File: config.mk
export PLATFORM = asap7
export DESIGN_NAME = keypad_emulator
export DESIGN_NICKNAME = d
export VERILOG_FILES = /design/src/rtl/keypad_emulator.sv
export SDC_FILE = /design/constraint.sdc
export NUM_CORES = 1
export LEC_CHECK = 0
export BUFFER_PORTS_ARGS = -buffer_cell BUFx4_ASAP7_75t_R
export CAP_MARGIN = 20
export CORE_AREA = 0.5 0.5 8.6 8.8
export CORNER = BC
export DETAILED_ROUTE_END_ITERATION = 8
export DIE_AREA = 0 0 9.1 9.3
export PLACE_DENSITY_LB_ADDON = 0.15
export SKIP_LAST_GASP = 1
export SLEW_MARGIN = 20
export SYNTH_ARGS = -nofsm -noshare
export SYNTH_HDL_FRONTEND = slang
export SYNTH_SLANG_ARGS = --single-unit
File: constraint.sdc
# times in ps, capacitances in fF
create_clock -name clk -period 230 [get_ports clk]
set_input_delay 46 -clock clk [delete_from_list [all_inputs] [get_ports clk]]
set_output_delay 46 -clock clk [all_outputs]
set_load 2 [all_outputs]
File: src/rtl/keypad_emulator.sv
// -----------------------------------------------------------------------------
// keypad_emulator
//   Emulates a 4x4 active-low matrix keypad. A key code is accepted on a
//   valid/ready handshake. The key is then pressed for HOLD_CYCLES clocks and
//   released for RELEASE_CYCLES clocks. After that the block returns to idle
//   and pulses done. While the key is pressed, colread returns the key's
//   column whenever the scanner strobes the key's row on rowwrite.
//
//   Optional build macro: KEYPAD_BOUNCE_EN
//     When defined, the first BOUNCE_CYCLES clocks of PRESS and of RELEASE
//     toggle the contact every BOUNCE_PERIOD clocks. Each phase starts at its
//     nominal level and also ends at that level.
//
// Ports
//   clk        in   system clock
//   rst_n      in   asynchronous active-low reset
//   key_code   in   [3:0] hex code of the key to press
//   key_valid  in   request strobe
//   key_ready  out  high in IDLE; accept = key_valid && key_ready at posedge
//   rowwrite   in   [3:0] active-low row strobe from the scanner
//   colread    out  [3:0] active-low column return (4'b1111 = no key)
//   busy       out  high in PRESS or RELEASE
//   done       out  one-cycle pulse when a sequence completes
// -----------------------------------------------------------------------------
module keypad_emulator #(
  parameter int unsigned HOLD_CYCLES    = 2000000,
  parameter int unsigned RELEASE_CYCLES = 2000000,
  parameter int unsigned CNT_W          = 24,
  parameter int unsigned BOUNCE_CYCLES  = 262144,
  parameter int unsigned BOUNCE_PERIOD  = 4096
) (
  input  logic       clk,
  input  logic       rst_n,
  input  logic [3:0] key_code,
  input  logic       key_valid,
  output logic       key_ready,
  input  logic [3:0] rowwrite,
  output logic [3:0] colread,
  output logic       busy,
  output logic       done
);

  typedef enum logic [1:0] {IDLE, PRESS, RELEASE} state_t;

  localparam logic [CNT_W-1:0] HOLD_LD = CNT_W'(HOLD_CYCLES - 1);
  localparam logic [CNT_W-1:0] REL_LD  = CNT_W'(RELEASE_CYCLES - 1);

  // Configuration check at elaboration: every count must fit the counter.
  if (HOLD_CYCLES == 0 || RELEASE_CYCLES == 0 || BOUNCE_PERIOD == 0 ||
      64'(HOLD_CYCLES)    >= (64'd1 << CNT_W) ||
      64'(RELEASE_CYCLES) >= (64'd1 << CNT_W) ||
      64'(BOUNCE_CYCLES)  >= (64'd1 << CNT_W) ||
      64'(BOUNCE_PERIOD)  >= (64'd1 << CNT_W)) begin : g_cfg_err
    $error("keypad_emulator: cycle parameter is zero or exceeds CNT_W range");
  end

  // Returns {row, col} of a hex key in the keypad matrix.
  function automatic logic [3:0] decode(input logic [3:0] code);
    logic [3:0] rc;
    case (code)
      4'h1: rc = {2'd0, 2'd0};
      4'h2: rc = {2'd0, 2'd1};
      4'h3: rc = {2'd0, 2'd2};
      4'hA: rc = {2'd0, 2'd3};
      4'h4: rc = {2'd1, 2'd0};
      4'h5: rc = {2'd1, 2'd1};
      4'h6: rc = {2'd1, 2'd2};
      4'hB: rc = {2'd1, 2'd3};
      4'h7: rc = {2'd2, 2'd0};
      4'h8: rc = {2'd2, 2'd1};
      4'h9: rc = {2'd2, 2'd2};
      4'hC: rc = {2'd2, 2'd3};
      4'hE: rc = {2'd3, 2'd0};
      4'h0: rc = {2'd3, 2'd1};
      4'hF: rc = {2'd3, 2'd2};
      default: rc = {2'd3, 2'd3};  // 4'hD
    endcase
    return rc;
  endfunction

  state_t           state_q;
  logic [CNT_W-1:0] cnt_q;
  logic [3:0]       code_q;
  logic [3:0]       colread_q;
  logic             key_ready_q, busy_q, done_q;

  logic [3:0] rc;
  logic [3:0] row_pat, col_pat;
  logic       accept, cnt_zero, pressed;

  // NOTE: every signal assigned in always_comb gets a default first, so that
  // no path through the block leaves it unassigned and infers a latch.
  always_comb begin
    rc       = decode(code_q);
    row_pat  = ~(4'b0001 << rc[3:2]);
    col_pat  = ~(4'b0001 << rc[1:0]);
    accept   = (state_q == IDLE) && key_valid;
    cnt_zero = (cnt_q == '0);
  end

`ifdef KEYPAD_BOUNCE_EN
  if (BOUNCE_CYCLES >= HOLD_CYCLES || BOUNCE_CYCLES >= RELEASE_CYCLES) begin : g_bnc_err
    $error("keypad_emulator: BOUNCE_CYCLES must be shorter than both phases");
  end

  logic [CNT_W-1:0] bnc_win_q, bnc_per_q;
  logic             bnc_act_q, bnc_lvl_q;

  // The window counter limits how long bouncing lasts. The period counter
  // sets when the contact toggles. On each phase entry both counters reload
  // and the contact starts at the nominal level of that phase.
  always_ff @(posedge clk or negedge rst_n) begin
    if (!rst_n) begin
      bnc_win_q <= '0;
      bnc_per_q <= '0;
      bnc_act_q <= 1'b0;
      bnc_lvl_q <= 1'b0;
    end else if (accept || (state_q == PRESS && cnt_zero)) begin
      bnc_act_q <= (BOUNCE_CYCLES != 0);
      bnc_win_q <= CNT_W'(BOUNCE_CYCLES - 1);
      bnc_per_q <= CNT_W'(BOUNCE_PERIOD - 1);
      bnc_lvl_q <= accept;
    end else if (state_q == RELEASE && cnt_zero) begin
      bnc_act_q <= 1'b0;
    end else if (bnc_act_q) begin
      if (bnc_win_q == '0) bnc_act_q <= 1'b0;
      else                 bnc_win_q <= bnc_win_q - 1'b1;
      if (bnc_per_q == '0) begin
        bnc_per_q <= CNT_W'(BOUNCE_PERIOD - 1);
        bnc_lvl_q <= ~bnc_lvl_q;
      end else begin
        bnc_per_q <= bnc_per_q - 1'b1;
      end
    end
  end

  assign pressed = bnc_act_q ? bnc_lvl_q : (state_q == PRESS);
`else
  assign pressed = (state_q == PRESS);
`endif

  // NOTE: sequential state uses non-blocking assignments only. The reset is
  // in the sensitivity list, so colread returns to 4'b1111 as soon as rst_n
  // falls and does not wait for a clock edge.
  always_ff @(posedge clk or negedge rst_n) begin
    if (!rst_n) begin
      state_q     <= IDLE;
      cnt_q       <= '0;
      code_q      <= 4'h0;
      colread_q   <= 4'b1111;
      key_ready_q <= 1'b1;
      busy_q      <= 1'b0;
      done_q      <= 1'b0;
    end else begin
      done_q <= 1'b0;
      // colread follows the current press level with one clock of latency.
      // A rowwrite value that is not exactly one-hot-low never matches.
      colread_q <= (pressed && rowwrite == row_pat) ? col_pat : 4'b1111;
      case (state_q)
        IDLE: if (accept) begin
          code_q      <= key_code;
          cnt_q       <= HOLD_LD;
          state_q     <= PRESS;
          key_ready_q <= 1'b0;
          busy_q      <= 1'b1;
        end
        PRESS: if (cnt_zero) begin
          cnt_q   <= REL_LD;
          state_q <= RELEASE;
        end else begin
          cnt_q <= cnt_q - 1'b1;
        end
        RELEASE: if (cnt_zero) begin
          state_q     <= IDLE;
          key_ready_q <= 1'b1;
          busy_q      <= 1'b0;
          done_q      <= 1'b1;
        end else begin
          cnt_q <= cnt_q - 1'b1;
        end
        default: state_q <= IDLE;
      endcase
    end
  end

  assign colread   = colread_q;
  assign key_ready = key_ready_q;
  assign busy      = busy_q;
  assign done      = done_q;

endmodule

==> Yosys cells after proc, flatten, opt, wreduce, memory -nomap -nowiden <==
Memory sizes are Yosys's and may differ from the RTL's.
Cells that the tools add are included.
{ "op_classes": {"add_sub_neg": 1, "muxes": 17, "shift": 2, "n_reduce_logical": 10, "eq_ne": 7, "bitwise": 2} }
{ "op_table": {"columns": ["op", "count"], "rows": [
  ["2-to-1 mux 24 bit", 3],
  ["case mux 24 bit (3 select lines)", 1],
  ["logical NOT 24 bit", 1],
  ["subtractor 24 x 1 -> 24 bit, second input constant", 1],
  ["AND reduction 3 bit", 3],
  ["inequality test 2 bit, second input constant", 4],
  ["inverter 4 bit", 2],
  ["<< shifter 1 x 2 -> 4 bit, first input constant", 2],
  ["2-to-1 mux 1 bit", 6],
  ["2-to-1 mux 2 bit", 3],
  ["case mux 2 bit (3 select lines)", 1],
  ["equality test 4 bit", 1],
  ["2-to-1 mux 4 bit", 1],
  ["case mux 1 bit (2 select lines)", 2],
  ["nonzero test 3 bit", 1],
  ["equality test 2 x 1 -> 1 bit, second input constant", 1],
  ["equality test 2 bit, second input constant", 1],
  ["logical AND 1 bit", 2],
  ["logical NOT 2 bit", 1],
  ["AND reduction 2 bit", 1],
  ["nonzero test 2 bit", 1]
]} }
{ "word_totals": {"elab_cells": 47, "in_bits": 11, "regBits": 37, "memories": 1, "output_inout_bits": 7, "mem_bits_ro": 64} }
{ "memory_table": {"columns": ["name", "words", "word_bits", "rd", "rd_ports_with_merged_regs", "write_ports", "line_no", "text"], "rows": [
  ["(name not given)", 16, 4, 1, 0, 0, "60", "case (code)"]
]} }

==> Depth between registers and ports, before layout <==
Gate-level depths: netlist of run 1.
An unclocked memory read counts as a cell.
{ "logic_depth": {"depth_word": 6, "ltp_mapped": 8, "mapped_depth_nobuf": 6} }

==> Least setup slack after synthesis of run 1 <==
OpenSTA, ideal clock, no wires.
{ "synth_path": {"path_type": "flip-flop to flip-flop", "start": "register cnt_q[0]", "end": "register cnt_q[11]", "setup_ps": 14.6, "period_less_slack_ps": 226.1, "path_stages_with_launch": 9, "required_ps": 215.4, "path_buffers": 2, "slack_ps": 3.9, "arrival_ps": 211.5, "path_cell_list": "DFFASRHQNx1 BUFx6f AND4x2 AND4x2 AND3x4 NOR2x2 BUFx12f AOI21x1 OR2x2"} }
{ "synth_between": {"elab_chain_cells": 3, "elab_cells_between_ends": 7, "cone_classes": "add/sub: 1; eq/ne: 1; mux: 3; reduce/logical: 2"} }
{ "synth_lines": {"columns": ["item", "line_no", "text"], "rows": [
  ["from (decl)", "82", "logic [CNT_W-1:0] cnt_q;"],
  ["from (signal assigned)", "171", "cnt_q <= cnt_q - 1'b1;"],
  ["from (signal assigned)", "179", "cnt_q <= cnt_q - 1'b1;"],
  ["subtractor 24 x 1 -> 24 bit / logical NOT 24 bit (equally long branches)", "171, 179, 98", null],
  ["2-to-1 mux 24 bit (tied with other cells)", "173", "RELEASE: if (cnt_zero) begin"],
  ["case mux 24 bit (3 select lines) / AND reduction 3 bit (equally long branches)", null, null]
]} }
Parallel ways exist; a longest one is shown, timed or not. The select of a mux whose other input is x is not followed.
A chain may end at the register's enable or synchronous reset.

==> Final worst setup path of run 1 <==
{ "layout_path": {"start": "register cnt_q[2]", "end": "register cnt_q[7]"} }
Same word-level chain as after synthesis.

==> results of run 1 <==
[path summary, 6_finish.rpt]
path	startpoint	endpoint	slack, ps	cells past startpoint
max reg2reg	cnt_q[2]$_DFFE_PN0P_	cnt_q[7]$_DFFE_PN0P_	6	6
min	rst_n	cnt_q[22]$_DFFE_PN0P_	10	1
min reg2reg	busy$_DFFE_PN0P_	busy$_DFFE_PN0P_	39	1
max in group asynchronous	rst_n	key_ready$_DFFE_PN1P_	169	1
max	cnt_q[2]$_DFFE_PN0P_	cnt_q[7]$_DFFE_PN0P_	6	6
min in group clk	key_code[0]	code_q[0]$_DFFE_PN0P_	22	2
[metal layers]
layer / routed length (um) / up-vias / global-route usage / share of wire
M7: 0 / - / 0 / 0
M6: 0 / 0 / 0 / 0
M5: 13 / 0 / 0.0245 / 0.020
M4: 45 / 18 / 0.0192 / 0.071
M3: 320 / 121 / 0.194 / 0.50
M2: 256 / 1500 / 0.244 / 0.40
M1: - / 1039 / - / -
[power by group through the flow]
stage | Clock, mW | Sequential [mW] | Combinational (mW)
4_1_cts | 0.143 | 0.274 | 0.428
3_3_place_gp | 0 | 0.279 | 0.423
3_5_place_dp | 0 | 0.280 | 0.426
6_report | 0.143 | 0.274 | 0.429
2_1_floorplan | 0 | 0.286 | 0.348
5_1_grt | 0.150 | 0.276 | 0.448
[timing repair]
action | 4_1_cts | 5_1_grt
setup endpoints to repair | 3 | 7
setup buffers | 1 | 0
pin swaps | 0 | 1
resized for setup | 0 | 1
cloned | 1 | 0
[cell type report]
| type | count | area (sq um) | area share |
|---|---|---|---|
| Timing Repair Buffer | 45 | 4.18 | 0.0990 |
| Sequential cell | 37 | 14.0 | 0.332 |
| Multi-Input combinational cell | 184 | 18.7 | 0.442 |
| Clock inverter | 2 | 0.160 | 0.00379 |
| Tie cell | 37 | 1.62 | 0.0383 |
| Inverter | 30 | 1.31 | 0.0310 |
| Tap cell | 60 | 1.75 | 0.0414 |
| Clock buffer | 6 | 0.539 | 0.0128 |
[flip-flops by register name, indices dropped and copies added, names as in the netlist]
name / count
cnt_q: 24
code_q: 4
colread: 4
state_q: 2
busy: 1
done: 1
key_ready: 1
[per-stage QoR]
step,cells,cell area [sq um],utilization,hold slack [ps],worst slack (ps)
after floorplan,297,36.6,-,20.2,3.93
after global placement,391,41.3,0.634,38.4,5.45
after detailed placement,391,41.3,0.634,38.7,3.02
after CTS,401,42.2,0.648,14.8,5.18
after global routing,401,42.3,0.649,13.1,0.0907
final,401,42.3,0.649,10.4,5.57
[cells by family (layout without fill, tap and decap cells)]
kind of cell              count (synthesis)  after routing  share of synthesized area
AOI/OAI and AO/OA                        84             84                      0.253
xor gates and xnor gates                  4              4                     0.0183
buffers and inverters                    40             83                     0.0687
DFF                                      37             37                      0.400
other                                     1             37                    0.00125
and+or+nand+nor                          95             96                      0.258
[worst max-delay path, delay by kind of cell, from the launching register on]
family / cells / cell delay, ps
flip-flops: 1 / 52
AO/OA/AOI/OAI: 2 / 32
AND/OR/NAND/NOR: 4 / 124
[layout by cell type, fill, tap and decap left out, drive strengths merged]
cell       count
AOI21          9
AND5           4
OA211          2
NAND2         12
INV           32
XNOR2          3
AOI221         1
OA22           1
AO32           1
TIEHI         37
AO21          36
DFFASRHQN     37
OA31           1
OR4            3
BUF           51
NOR2          12
OA21          17
AO22           3
OR3           11
XOR2           1
OR2            7
AND3          21
OAI22          2
OAI21         11
AND4          14
AND2          11
NOR3           1
==> results by group, run 1 <==
Timing
  – RSZ-0062 raised after global routing: no
  – Final worst path period share: 0.976
  – Min cycle time layout: between 200 and 250 ps
  – Final Setup Violations: 0
  – Rel. slew slack: 0.742
  – Worst slew pin tran: a little over 80 ps
  – Setup TNS Final: 0 ps
  – Clock Skew: 4.51 ps
  – Slew Limit Fails: 0
  – Achievable Freq: ~4.5 GHz
  – Hold Vio Cnt, Final: 0

Global routing
  – Largest net degree at the start of global routing: 38
  – Total grt overflow: 0
  – Vias in the first global route: between 2000 and 2500
  – Total track usage: 0.0982
  – Global-route wire length before repair: 1.06 mm

Synth
  – Register area share after synthesis: 0.400
  – Most common cell in the synthesized netlist: DFFASRHQNx1
  – Post-Syn Instances: between 200 and 300
  – Top post-synthesis cells by area: DFFASRHQNx1 40%, AO21x1 8.2%, AND3x1 5.0%
  – Avg Cell Area, Syn: between 0.1 and 0.15 sq um
  – Top post-synthesis cells by count: 37 x DFFASRHQNx1, 33 x AO21x1, 30 x INVx1
  – FF+latch count, synth: 37
  – Syn Std Cell Area: about 35 sq um
  – Synth unique cells: 35
  – Ys flop type: DFFASRHQNx1
  – Top cell type's share of synthesized area: 0.400
  – Ys async rst share: 1.00
  – Area leader, netlist: DFFASRHQNx1
  – Yosys warnings: 1

Clocking
  – Hold_buf cts: 0
  – Max Root-Sink Buffers: 2
  – CTS buffer count: 5
  – H-tree depth: 2
  – Sink Count: 37
  – Root buffer cell: BUFx2
  – CTS tree: built
  – Worst-path clk slew: around 30 ps
  – Worst-Skew Late Latency: between 30 and 40 ps

Setup path
  – Worst path cell trace: AND4x2 -> AND4x2 -> AND3x4 -> NOR2x2 -> OA21x2 -> OAI22x1
  – Crit. End Element: flop
  – Critical path type: flop to flop
  – Worst Path Required: between 200 and 300 ps
  – Critical path arrival: approximately 250 ps
  – Most frequent CP cell: AND4x2
  – Slowest stage cell, crit path: DFFASRHQNx1
  – Startpoint types: flop
  – CP max stage delay: roughly 52 ps
  – Critical path fanouts, max: 9

Power and ir drop
  – Cell Int Power: 0.515 mW
  – Sequential share of power: 0.324
  – Sw frac: 0.392
  – Clock group share of total power: 0.168
  – Maximum vdd drop: 5.69 mV
  – Total Power: between 0.8 and 0.9 mW
  – Cell area power density: ~20000 mW/mm^2
  – Pleak: 24.8 nW
  – Comb pwr share: 0.508
  – Net load switching power: roughly 0.33 mW

Floorplanning
  – Core box area: roughly 65 sq um
  – Die width: ~9 um
  – Die height: just over 9 um
  – Die area: 84.6 sq um
  – IO Pins: 18
  – Initial Util: 0.537
  – Cell Rows: 30

Layout
  – Diode count: 0
  – Area growth syn-to-layout: 20.7%
  – Share of cells above drive strength 1: 0.317
  – Nets@finish: about 350
  – Filler Cell Count: approximately 370

Run status
  – Outcome: completed

Hold path
  – Hold WC Path Type: input port to async pin

Drt
  – TritonRoute pass-1 iters: 3
  – DR iter-0 viols: 29
  – Remaining DRCs: 0
  – Total wire length: between 600 and 700 um
  – Routed length per instance: ~1.6 um
  – Vias per inst: between 6 and 7
  – Final ANT Viol Nets: 0
  – Vias: roughly 2700

Job
  – Max-Cap Viols: 0

Placement
  – PortBufs: 17
  – Post-DP HPWL: ~460 um
  – Gpl congestion: between 0.5 and 0.6
Note: power is estimated with default switching activity, not from simulation.
==> inputs of run 2 (changes only) <==
--- a/config.mk
+++ b/config.mk
@@ -6,14 +6,15 @@
 export NUM_CORES = 1
 export LEC_CHECK = 0
 export BUFFER_PORTS_ARGS = -buffer_cell BUFx4_ASAP7_75t_R
-export CAP_MARGIN = 20
-export CORE_AREA = 0.5 0.5 8.6 8.8
+export CAP_MARGIN = 25
+export CORE_AREA = 0.5 0.5 8.3 8.5
 export CORNER = BC
 export DETAILED_ROUTE_END_ITERATION = 8
-export DIE_AREA = 0 0 9.1 9.3
+export DIE_AREA = 0 0 8.8 9
 export PLACE_DENSITY_LB_ADDON = 0.15
 export SKIP_LAST_GASP = 1
 export SLEW_MARGIN = 20
 export SYNTH_ARGS = -nofsm -noshare
 export SYNTH_HDL_FRONTEND = slang
 export SYNTH_SLANG_ARGS = --single-unit
+export TNS_END_PERCENT = 100
==> constraint.sdc (replaced) <==
# times in ps, capacitances in fF
create_clock -name clk -period 270 [get_ports clk]
set_input_delay 54 -clock clk [delete_from_list [all_inputs] [get_ports clk]]
set_output_delay 54 -clock clk [all_outputs]
set_load 2 [all_outputs]
==> results by group, run 2 (synthesis gave the netlist of run 1 again) <==
Clocking
  – Setup bufs post-CTS: 0
  – Max Root-Sink Buffers: 2
  – Sink Count: 37
  – Worst-path clk slew: between 20 and 30 ps
  – CTS tree: built
  – H-tree depth: 2
  – Worst-Skew Late Latency: between 30 and 40 ps
  – Post_cts resized: 0
  – CTS buffer count: 5
  – Hold_buf cts: 0
  – Root buffer cell: BUFx2

Run status
  – Outcome: completed

Global routing
  – M3 Use GR: 0.210
  – Most used routing layer: M2
  – Total grt overflow: 0
  – Vias in the first global route: 2371
  – Total track usage: 0.102
  – M2 usage: 0.245
  – M4 usage: 0.0230
  – Global-route wire length before repair: ~1.0 mm
  – Largest net degree at the start of global routing: 38

Drt
  – Vias per inst: 6.81
  – Routed length per instance: between 1.5 and 2 um
  – DR iter-0 viols: 19
  – Final ANT Viol Nets: 0
  – TritonRoute pass-1 iters: 2
  – Total wire length: 608 um
  – Remaining DRCs: 0
  – Vias: ~2600

Layout
  – Nets@finish: ~330
  – Most frequent cells in the layout: 37 x DFFASRHQNx1, 37 x TIEHIx1, 33 x AO21x1
  – Largest Register: cnt_q
  – Non-filler cells, final: roughly 380
  – Max reg flops: 24
  – Final non-filler cell area: about 40 sq um
  – Final Core Density: 0.667
  – Area growth syn-to-layout: 15.2%
  – Filler Cell Count: around 350
  – Diode count: 0
  – Share of cells above drive strength 1: 0.267

Floorplanning
  – Die area: between 70 and 80 sq um
  – Die height: around 9 um
  – Initial Util: 0.579
  – IO Pins: 18
  – Core box area: between 60 and 70 sq um
  – Die width: between 8 and 9 um
  – Cell Rows: 29

Timing
  – Final worst path period share: 0.908
  – Setup TNS Final: 0 ps
  – Rel. slew slack: 0.751
  – RSZ-0062 raised after global routing: no
  – Final Setup Violations: 0
  – Min Hold Slack: around 22 ps
  – Worst slew pin tran: 79.6 ps
  – Clock Skew: between 4 and 5 ps
  – Post-route setup slack: between 20 and 25 ps
  – Slew Limit Fails: 0
  – Min cycle time layout: around 250 ps
  – Achievable Freq: between 4 and 5 GHz
  – Hold Vio Cnt, Final: 0

Setup path
  – Critical path type: flop to flop
  – Worst Path Required: 296 ps
  – Crit. End Element: flop
  – Most frequent CP cell: AND4x2
  – Critical path arrival: roughly 270 ps
  – Slowest stage cell, crit path: DFFASRHQNx1
  – Reg2reg end: cnt_q[16]$_DFFE_PN0P_
  – Critical path fanouts, max: 18
  – R2R depth: 6
  – Startpoint types: flop
  – CP max stage delay: approximately 55 ps
  – Flop-to-flop setup slack: 25 ps
  – Worst path cell trace: AND4x2 -> AND4x2 -> AND3x4 -> NOR2x2 -> AO21x1 -> NAND2x1
  – Reg-to-Reg Start: cnt_q[1]$_DFFE_PN0P_

Power and ir drop
  – Maximum vdd drop: 3.39 mV
  – Clock group share of total power: 0.205
  – Net load switching power: between 0.2 and 0.3 mW
  – Sw frac: 0.374
  – Total Power: a little over 0.7 mW
  – Pleak: 22.4 nW
  – Cell Int Power: ~0.45 mW
  – Comb pwr share: 0.452
  – Cell area power density: between 15000 and 20000 mW/mm^2
  – Sequential share of power: 0.343

Placement
  – Gpl congestion: between 0.5 and 0.6
  – PortBufs: 17
  – Post-DP HPWL: ~450 um
  – Cells after DPL: about 370
  – Placed Instance Area: 39.5 sq um
  – Pre-CTS WS: 33.6 ps

Job
  – Max-Cap Viols: 0

Hold path
  – Hold WC Path Type: input port to async pin
==> run 2: changes by cell type in the layout (fill, tap and decap cells not counted) <==
cell    before  now
BUFx12       0    2
BUFx2        5    6
BUFx3       28    6
BUFx8        1    0
INVx3        1    0
INVx4        1    0
NOR2x2       2    1
==> run 2: worst max-delay path by stage <==
stage | from | to | slack [ps] | cells past startpoint
2_1_floorplan | cnt_q[0]$_DFFE_PN0P_ | cnt_q[11]$_DFFE_PN0P_ | 44 | 8
3_3_place_gp | cnt_q[1]$_DFFE_PN0P_ | cnt_q[7]$_DFFE_PN0P_ | 37 | 6
3_5_place_dp | cnt_q[1]$_DFFE_PN0P_ | cnt_q[16]$_DFFE_PN0P_ | 34 | 6
4_1_cts | cnt_q[1]$_DFFE_PN0P_ | cnt_q[7]$_DFFE_PN0P_ | 29 | 6
5_1_grt | cnt_q[1]$_DFFE_PN0P_ | cnt_q[16]$_DFFE_PN0P_ | 20 | 6
6_report | cnt_q[1]$_DFFE_PN0P_ | cnt_q[16]$_DFFE_PN0P_ | 25 | 6
==> run 2: final cells by class <==
class	count	area, sq um	area share
multi-input combinational	183	18.5	0.460
sequential	37	14.0	0.348
timing repair buffer	23	2.26	0.0560
tap	58	1.69	0.0419
tie	37	1.62	0.0401
inverter	30	1.31	0.0325
clock buffer	8	0.904	0.0224
==> run 2: routing by layer <==
metal | wire length [um] | part of all wire
M7 | 0 | 0
M6 | 0 | 0
M5 | 10 | 0.016
M4 | 54 | 0.089
M3 | 316 | 0.52
M2 | 226 | 0.37
==> run 2: power by group through the flow <==
stage	Clock (mW)	Combinational, mW	Sequential (mW)
floorplan	0	0.297	0.244
global placement	0	0.324	0.254
detailed placement	0	0.327	0.255
CTS	0.150	0.327	0.249
global route	0.156	0.341	0.252
finish	0.149	0.329	0.249
==> run 2: critical path: cells and delay by family, from the launching register on <==
kind,cells,cell delay [ps]
and+or+nand+nor,5,139
DFF,1,55
AOI/OAI and AO/OA,1,28
==> inputs of run 3 (changes only) <==
--- a/config.mk
+++ b/config.mk
@@ -5,12 +5,14 @@
 export SDC_FILE = /design/constraint.sdc
 export NUM_CORES = 1
 export LEC_CHECK = 0
+export ABC_AREA = 1
 export BUFFER_PORTS_ARGS = -buffer_cell BUFx4_ASAP7_75t_R
 export CAP_MARGIN = 25
-export CORE_AREA = 0.5 0.5 8.3 8.5
+export CORE_AREA = 0.5 0.5 8.5 8.7
 export CORNER = BC
 export DETAILED_ROUTE_END_ITERATION = 8
-export DIE_AREA = 0 0 8.8 9
+export DIE_AREA = 0 0 9 9.2
+export HOLD_SLACK_MARGIN = 10.0
 export PLACE_DENSITY_LB_ADDON = 0.15
 export SKIP_LAST_GASP = 1
 export SLEW_MARGIN = 20
==> results by group, run 3 <==
Layout
  – Area growth syn-to-layout: 13.6%
  – Commonest non-fill, non-tap cell in the layout: INVx1
  – Max reg flops: 24
  – Diode count: 0
  – Share of cells above drive strength 1: 0.249
  – Non-filler cells, final: about 380
  – Filler Cell Count: 380
  – Nets@finish: about 330
  – Largest Register: cnt_q
  – Most frequent cells in the layout: 39 x INVx1, 37 x DFFASRHQNx1, 37 x TIEHIx1

Timing
  – Hold Vio Cnt, Final: 0
  – Final worst path period share: 0.918
  – Min cycle time layout: 248 ps
  – Setup TNS Final: 0 ps
  – Final Setup Violations: 0
  – Clock Skew: between 4 and 5 ps
  – Rel. slew slack: 0.770
  – Achievable Freq: 4.03 GHz
  – RSZ-0062 raised after global routing: no
  – Worst slew pin tran: 73.5 ps
  – Slew Limit Fails: 0

Drt
  – Final ANT Viol Nets: 0
  – Remaining DRCs: 0
  – Total wire length: about 520 um
  – Top sig layer: M5
  – TritonRoute pass-1 iters: 3
  – Routed wl M3: 267 um
  – Vias per inst: 5.93
  – Vias: ~2300
  – M4 Routed Length: around 33 um
  – Routed length per instance: between 1 and 1.5 um
  – DR iter-0 viols: 20
  – M2 wire length: ~210 um

Job
  – Max-Cap Viols: 0

Synth
  – Ys async rst share: 1.00
  – Top post-synthesis cells by count: 39 x INVx1, 37 x DFFASRHQNx1, 24 x NAND2x1, 24 x OAI21x1
  – Avg Cell Area, Syn: between 0.1 and 0.15 sq um
  – Post-Syn Instances: approximately 270
  – Top cell type's share of synthesized area: 0.378
  – Area leader, netlist: DFFASRHQNx1
  – Synth unique cells: 28
  – Ys flop type: DFFASRHQNx1
  – Syn Std Cell Area: about 37 sq um
  – Register area share after synthesis: 0.378
  – Most common cell in the synthesized netlist: INVx1
  – Yosys warnings: 1
  – FF+latch count, synth: 37
  – Top post-synthesis cells by area: DFFASRHQNx1 38%, OAI21x1 7.5%, AOI21x1 6.0%

Setup path
  – Critical path fanouts, max: 10
  – Startpoint types: flop
  – Critical path arrival: 274 ps
  – Reg-to-Reg Start: cnt_q[10]$_DFFE_PN0P_
  – Worst Path Required: around 300 ps
  – Critical path type: flop to flop
  – CP max stage delay: 59 ps
  – Slowest stage cell, crit path: DFFASRHQNx1
  – Crit. End Element: flop
  – Reg2reg end: cnt_q[3]$_DFFE_PN0P_
  – Flop-to-flop setup slack: about 22 ps
  – Worst path cell trace: NAND2x1 -> NOR2x2 -> NAND2x2 -> NOR2x2 -> NAND3x2 -> OAI21x1 -> BUFx3 -> OAI21x1
  – R2R depth: 8

Floorplanning
  – Cell Rows: 30
  – IO Pins: 18
  – Initial Util: 0.578
  – Die width: roughly 9 um
  – Core box area: 64.3 sq um
  – Die area: 82.8 sq um
  – Die height: 9.20 um

Power and ir drop
  – Maximum vdd drop: 2.04 mV
  – Pleak: ~26 nW
  – Cell area power density: between 6000 and 7000 mW/mm^2

Placement
  – Cells after DPL: between 300 and 400
  – Post-DP HPWL: 404 um
  – Gpl congestion: roughly 0.51
  – PortBufs: 17

Clocking
  – Hold_buf cts: 0
  – Worst-Skew Late Latency: roughly 38 ps
  – Setup bufs post-CTS: 0
  – H-tree depth: 2
  – Worst-path clk slew: around 23 ps
  – CTS buffer count: 5
  – Max Root-Sink Buffers: 2
  – Root buffer cell: BUFx2
  – Post_cts resized: 0
  – CTS tree: built
  – Sink Count: 37

Global routing
  – Total grt overflow: 0
  – Total track usage: 0.0859
  – Global-route wire length before repair: 917 um
  – Vias in the first global route: ~2200
  – Largest net degree at the start of global routing: 38

Hold path
  – Hold WC Path Type: input port to async pin

Run status
  – Outcome: completed
[run 3: cell types whose count changed in the layout (fill, tap and decap cells not counted), moves of 7 or more]
cell	previous run	this run
AND3x1	20	8
AO21x1	33	11
AOI21x1	9	19
AOI22x1	0	7
INVx1	30	39
NAND2x1	12	24
NAND2x2	0	9
NAND3x1	0	8
NOR2x1	10	19
OA21x2	17	4
OAI21x1	11	24
OR3x1	11	0
XOR2x2	1	8
[run 3: worst max-delay path by stage]
| stage | depth (start not counted) | endpoint | startpoint | slack, ps |
|---|---|---|---|---|
| 6_report | 8 | cnt_q[3]$_DFFE_PN0P_ | cnt_q[10]$_DFFE_PN0P_ | 22 |
| 5_1_grt | 8 | cnt_q[0]$_DFFE_PN0P_ | cnt_q[10]$_DFFE_PN0P_ | 12 |
| 4_1_cts | 8 | cnt_q[2]$_DFFE_PN0P_ | cnt_q[10]$_DFFE_PN0P_ | 22 |
| 3_5_place_dp | 8 | cnt_q[2]$_DFFE_PN0P_ | cnt_q[10]$_DFFE_PN0P_ | 25 |
| 3_3_place_gp | 8 | cnt_q[3]$_DFFE_PN0P_ | cnt_q[10]$_DFFE_PN0P_ | 28 |
| 2_1_floorplan | 10 | cnt_q[7]$_DFFE_PN0P_ | cnt_q[10]$_DFFE_PN0P_ | 47 |
[run 3: critical path, delay by kind of cell, from the launching register on]
family,cells,cell delay [ps]
AO/OA/AOI/OAI,2,41
flip-flops,1,59
buffers and inverters,1,37
AND/OR/NAND/NOR,5,94
[run 3: report_power, final]
group	total [mW]	switching, mW	leakage, nW	internal (mW)
Clock	0.114	0.0643	0.446	0.0500
Sequential	0.162	0.0000532	4.59	0.162
Combinational	0.0184	0.0123	21.0	0.00607
[run 3: layer usage]
metal,global-route usage,vias up
M7,0,-
M2,0.207,1244
M5,0.0249,0
M6,0,0
M4,0.0220,18
M1,-,921
M3,0.168,77
[run 3: cell families after synthesis]
group	Yosys count	share of synthesized area
buf+inv	51	0.0781
simple gates	99	0.284
xor+xnor	12	0.0518
flops	37	0.378
other cells	1	0.00118
compound gates	67	0.207
[run 3: final cells by class]
cell class                 count  area [sq um]  share of cell area
multi-input combinational    178          20.2               0.478
timing repair buffer          23          2.26              0.0536
tap                           60          1.75              0.0415
clock buffer                   6         0.598              0.0142
tie                           37          1.62              0.0384
inverter                      40          1.76              0.0418
sequential                    37          14.0               0.333
[run 3: per-stage QoR]
stage               cell area [sq um]  setup slack, ps  hold WS (ps)  total power [mW]   util
floorplan                        38.7             46.7          28.2             0.175      -
global placement                 41.6             28.4          42.4             0.186  0.647
detailed placement               41.6             24.6          42.7             0.186  0.647
CTS                              42.2             22.0          24.9             0.296  0.656
global route                     42.2             12.1          21.4             0.302  0.656
finish                           42.2             22.1          23.9             0.294  0.656
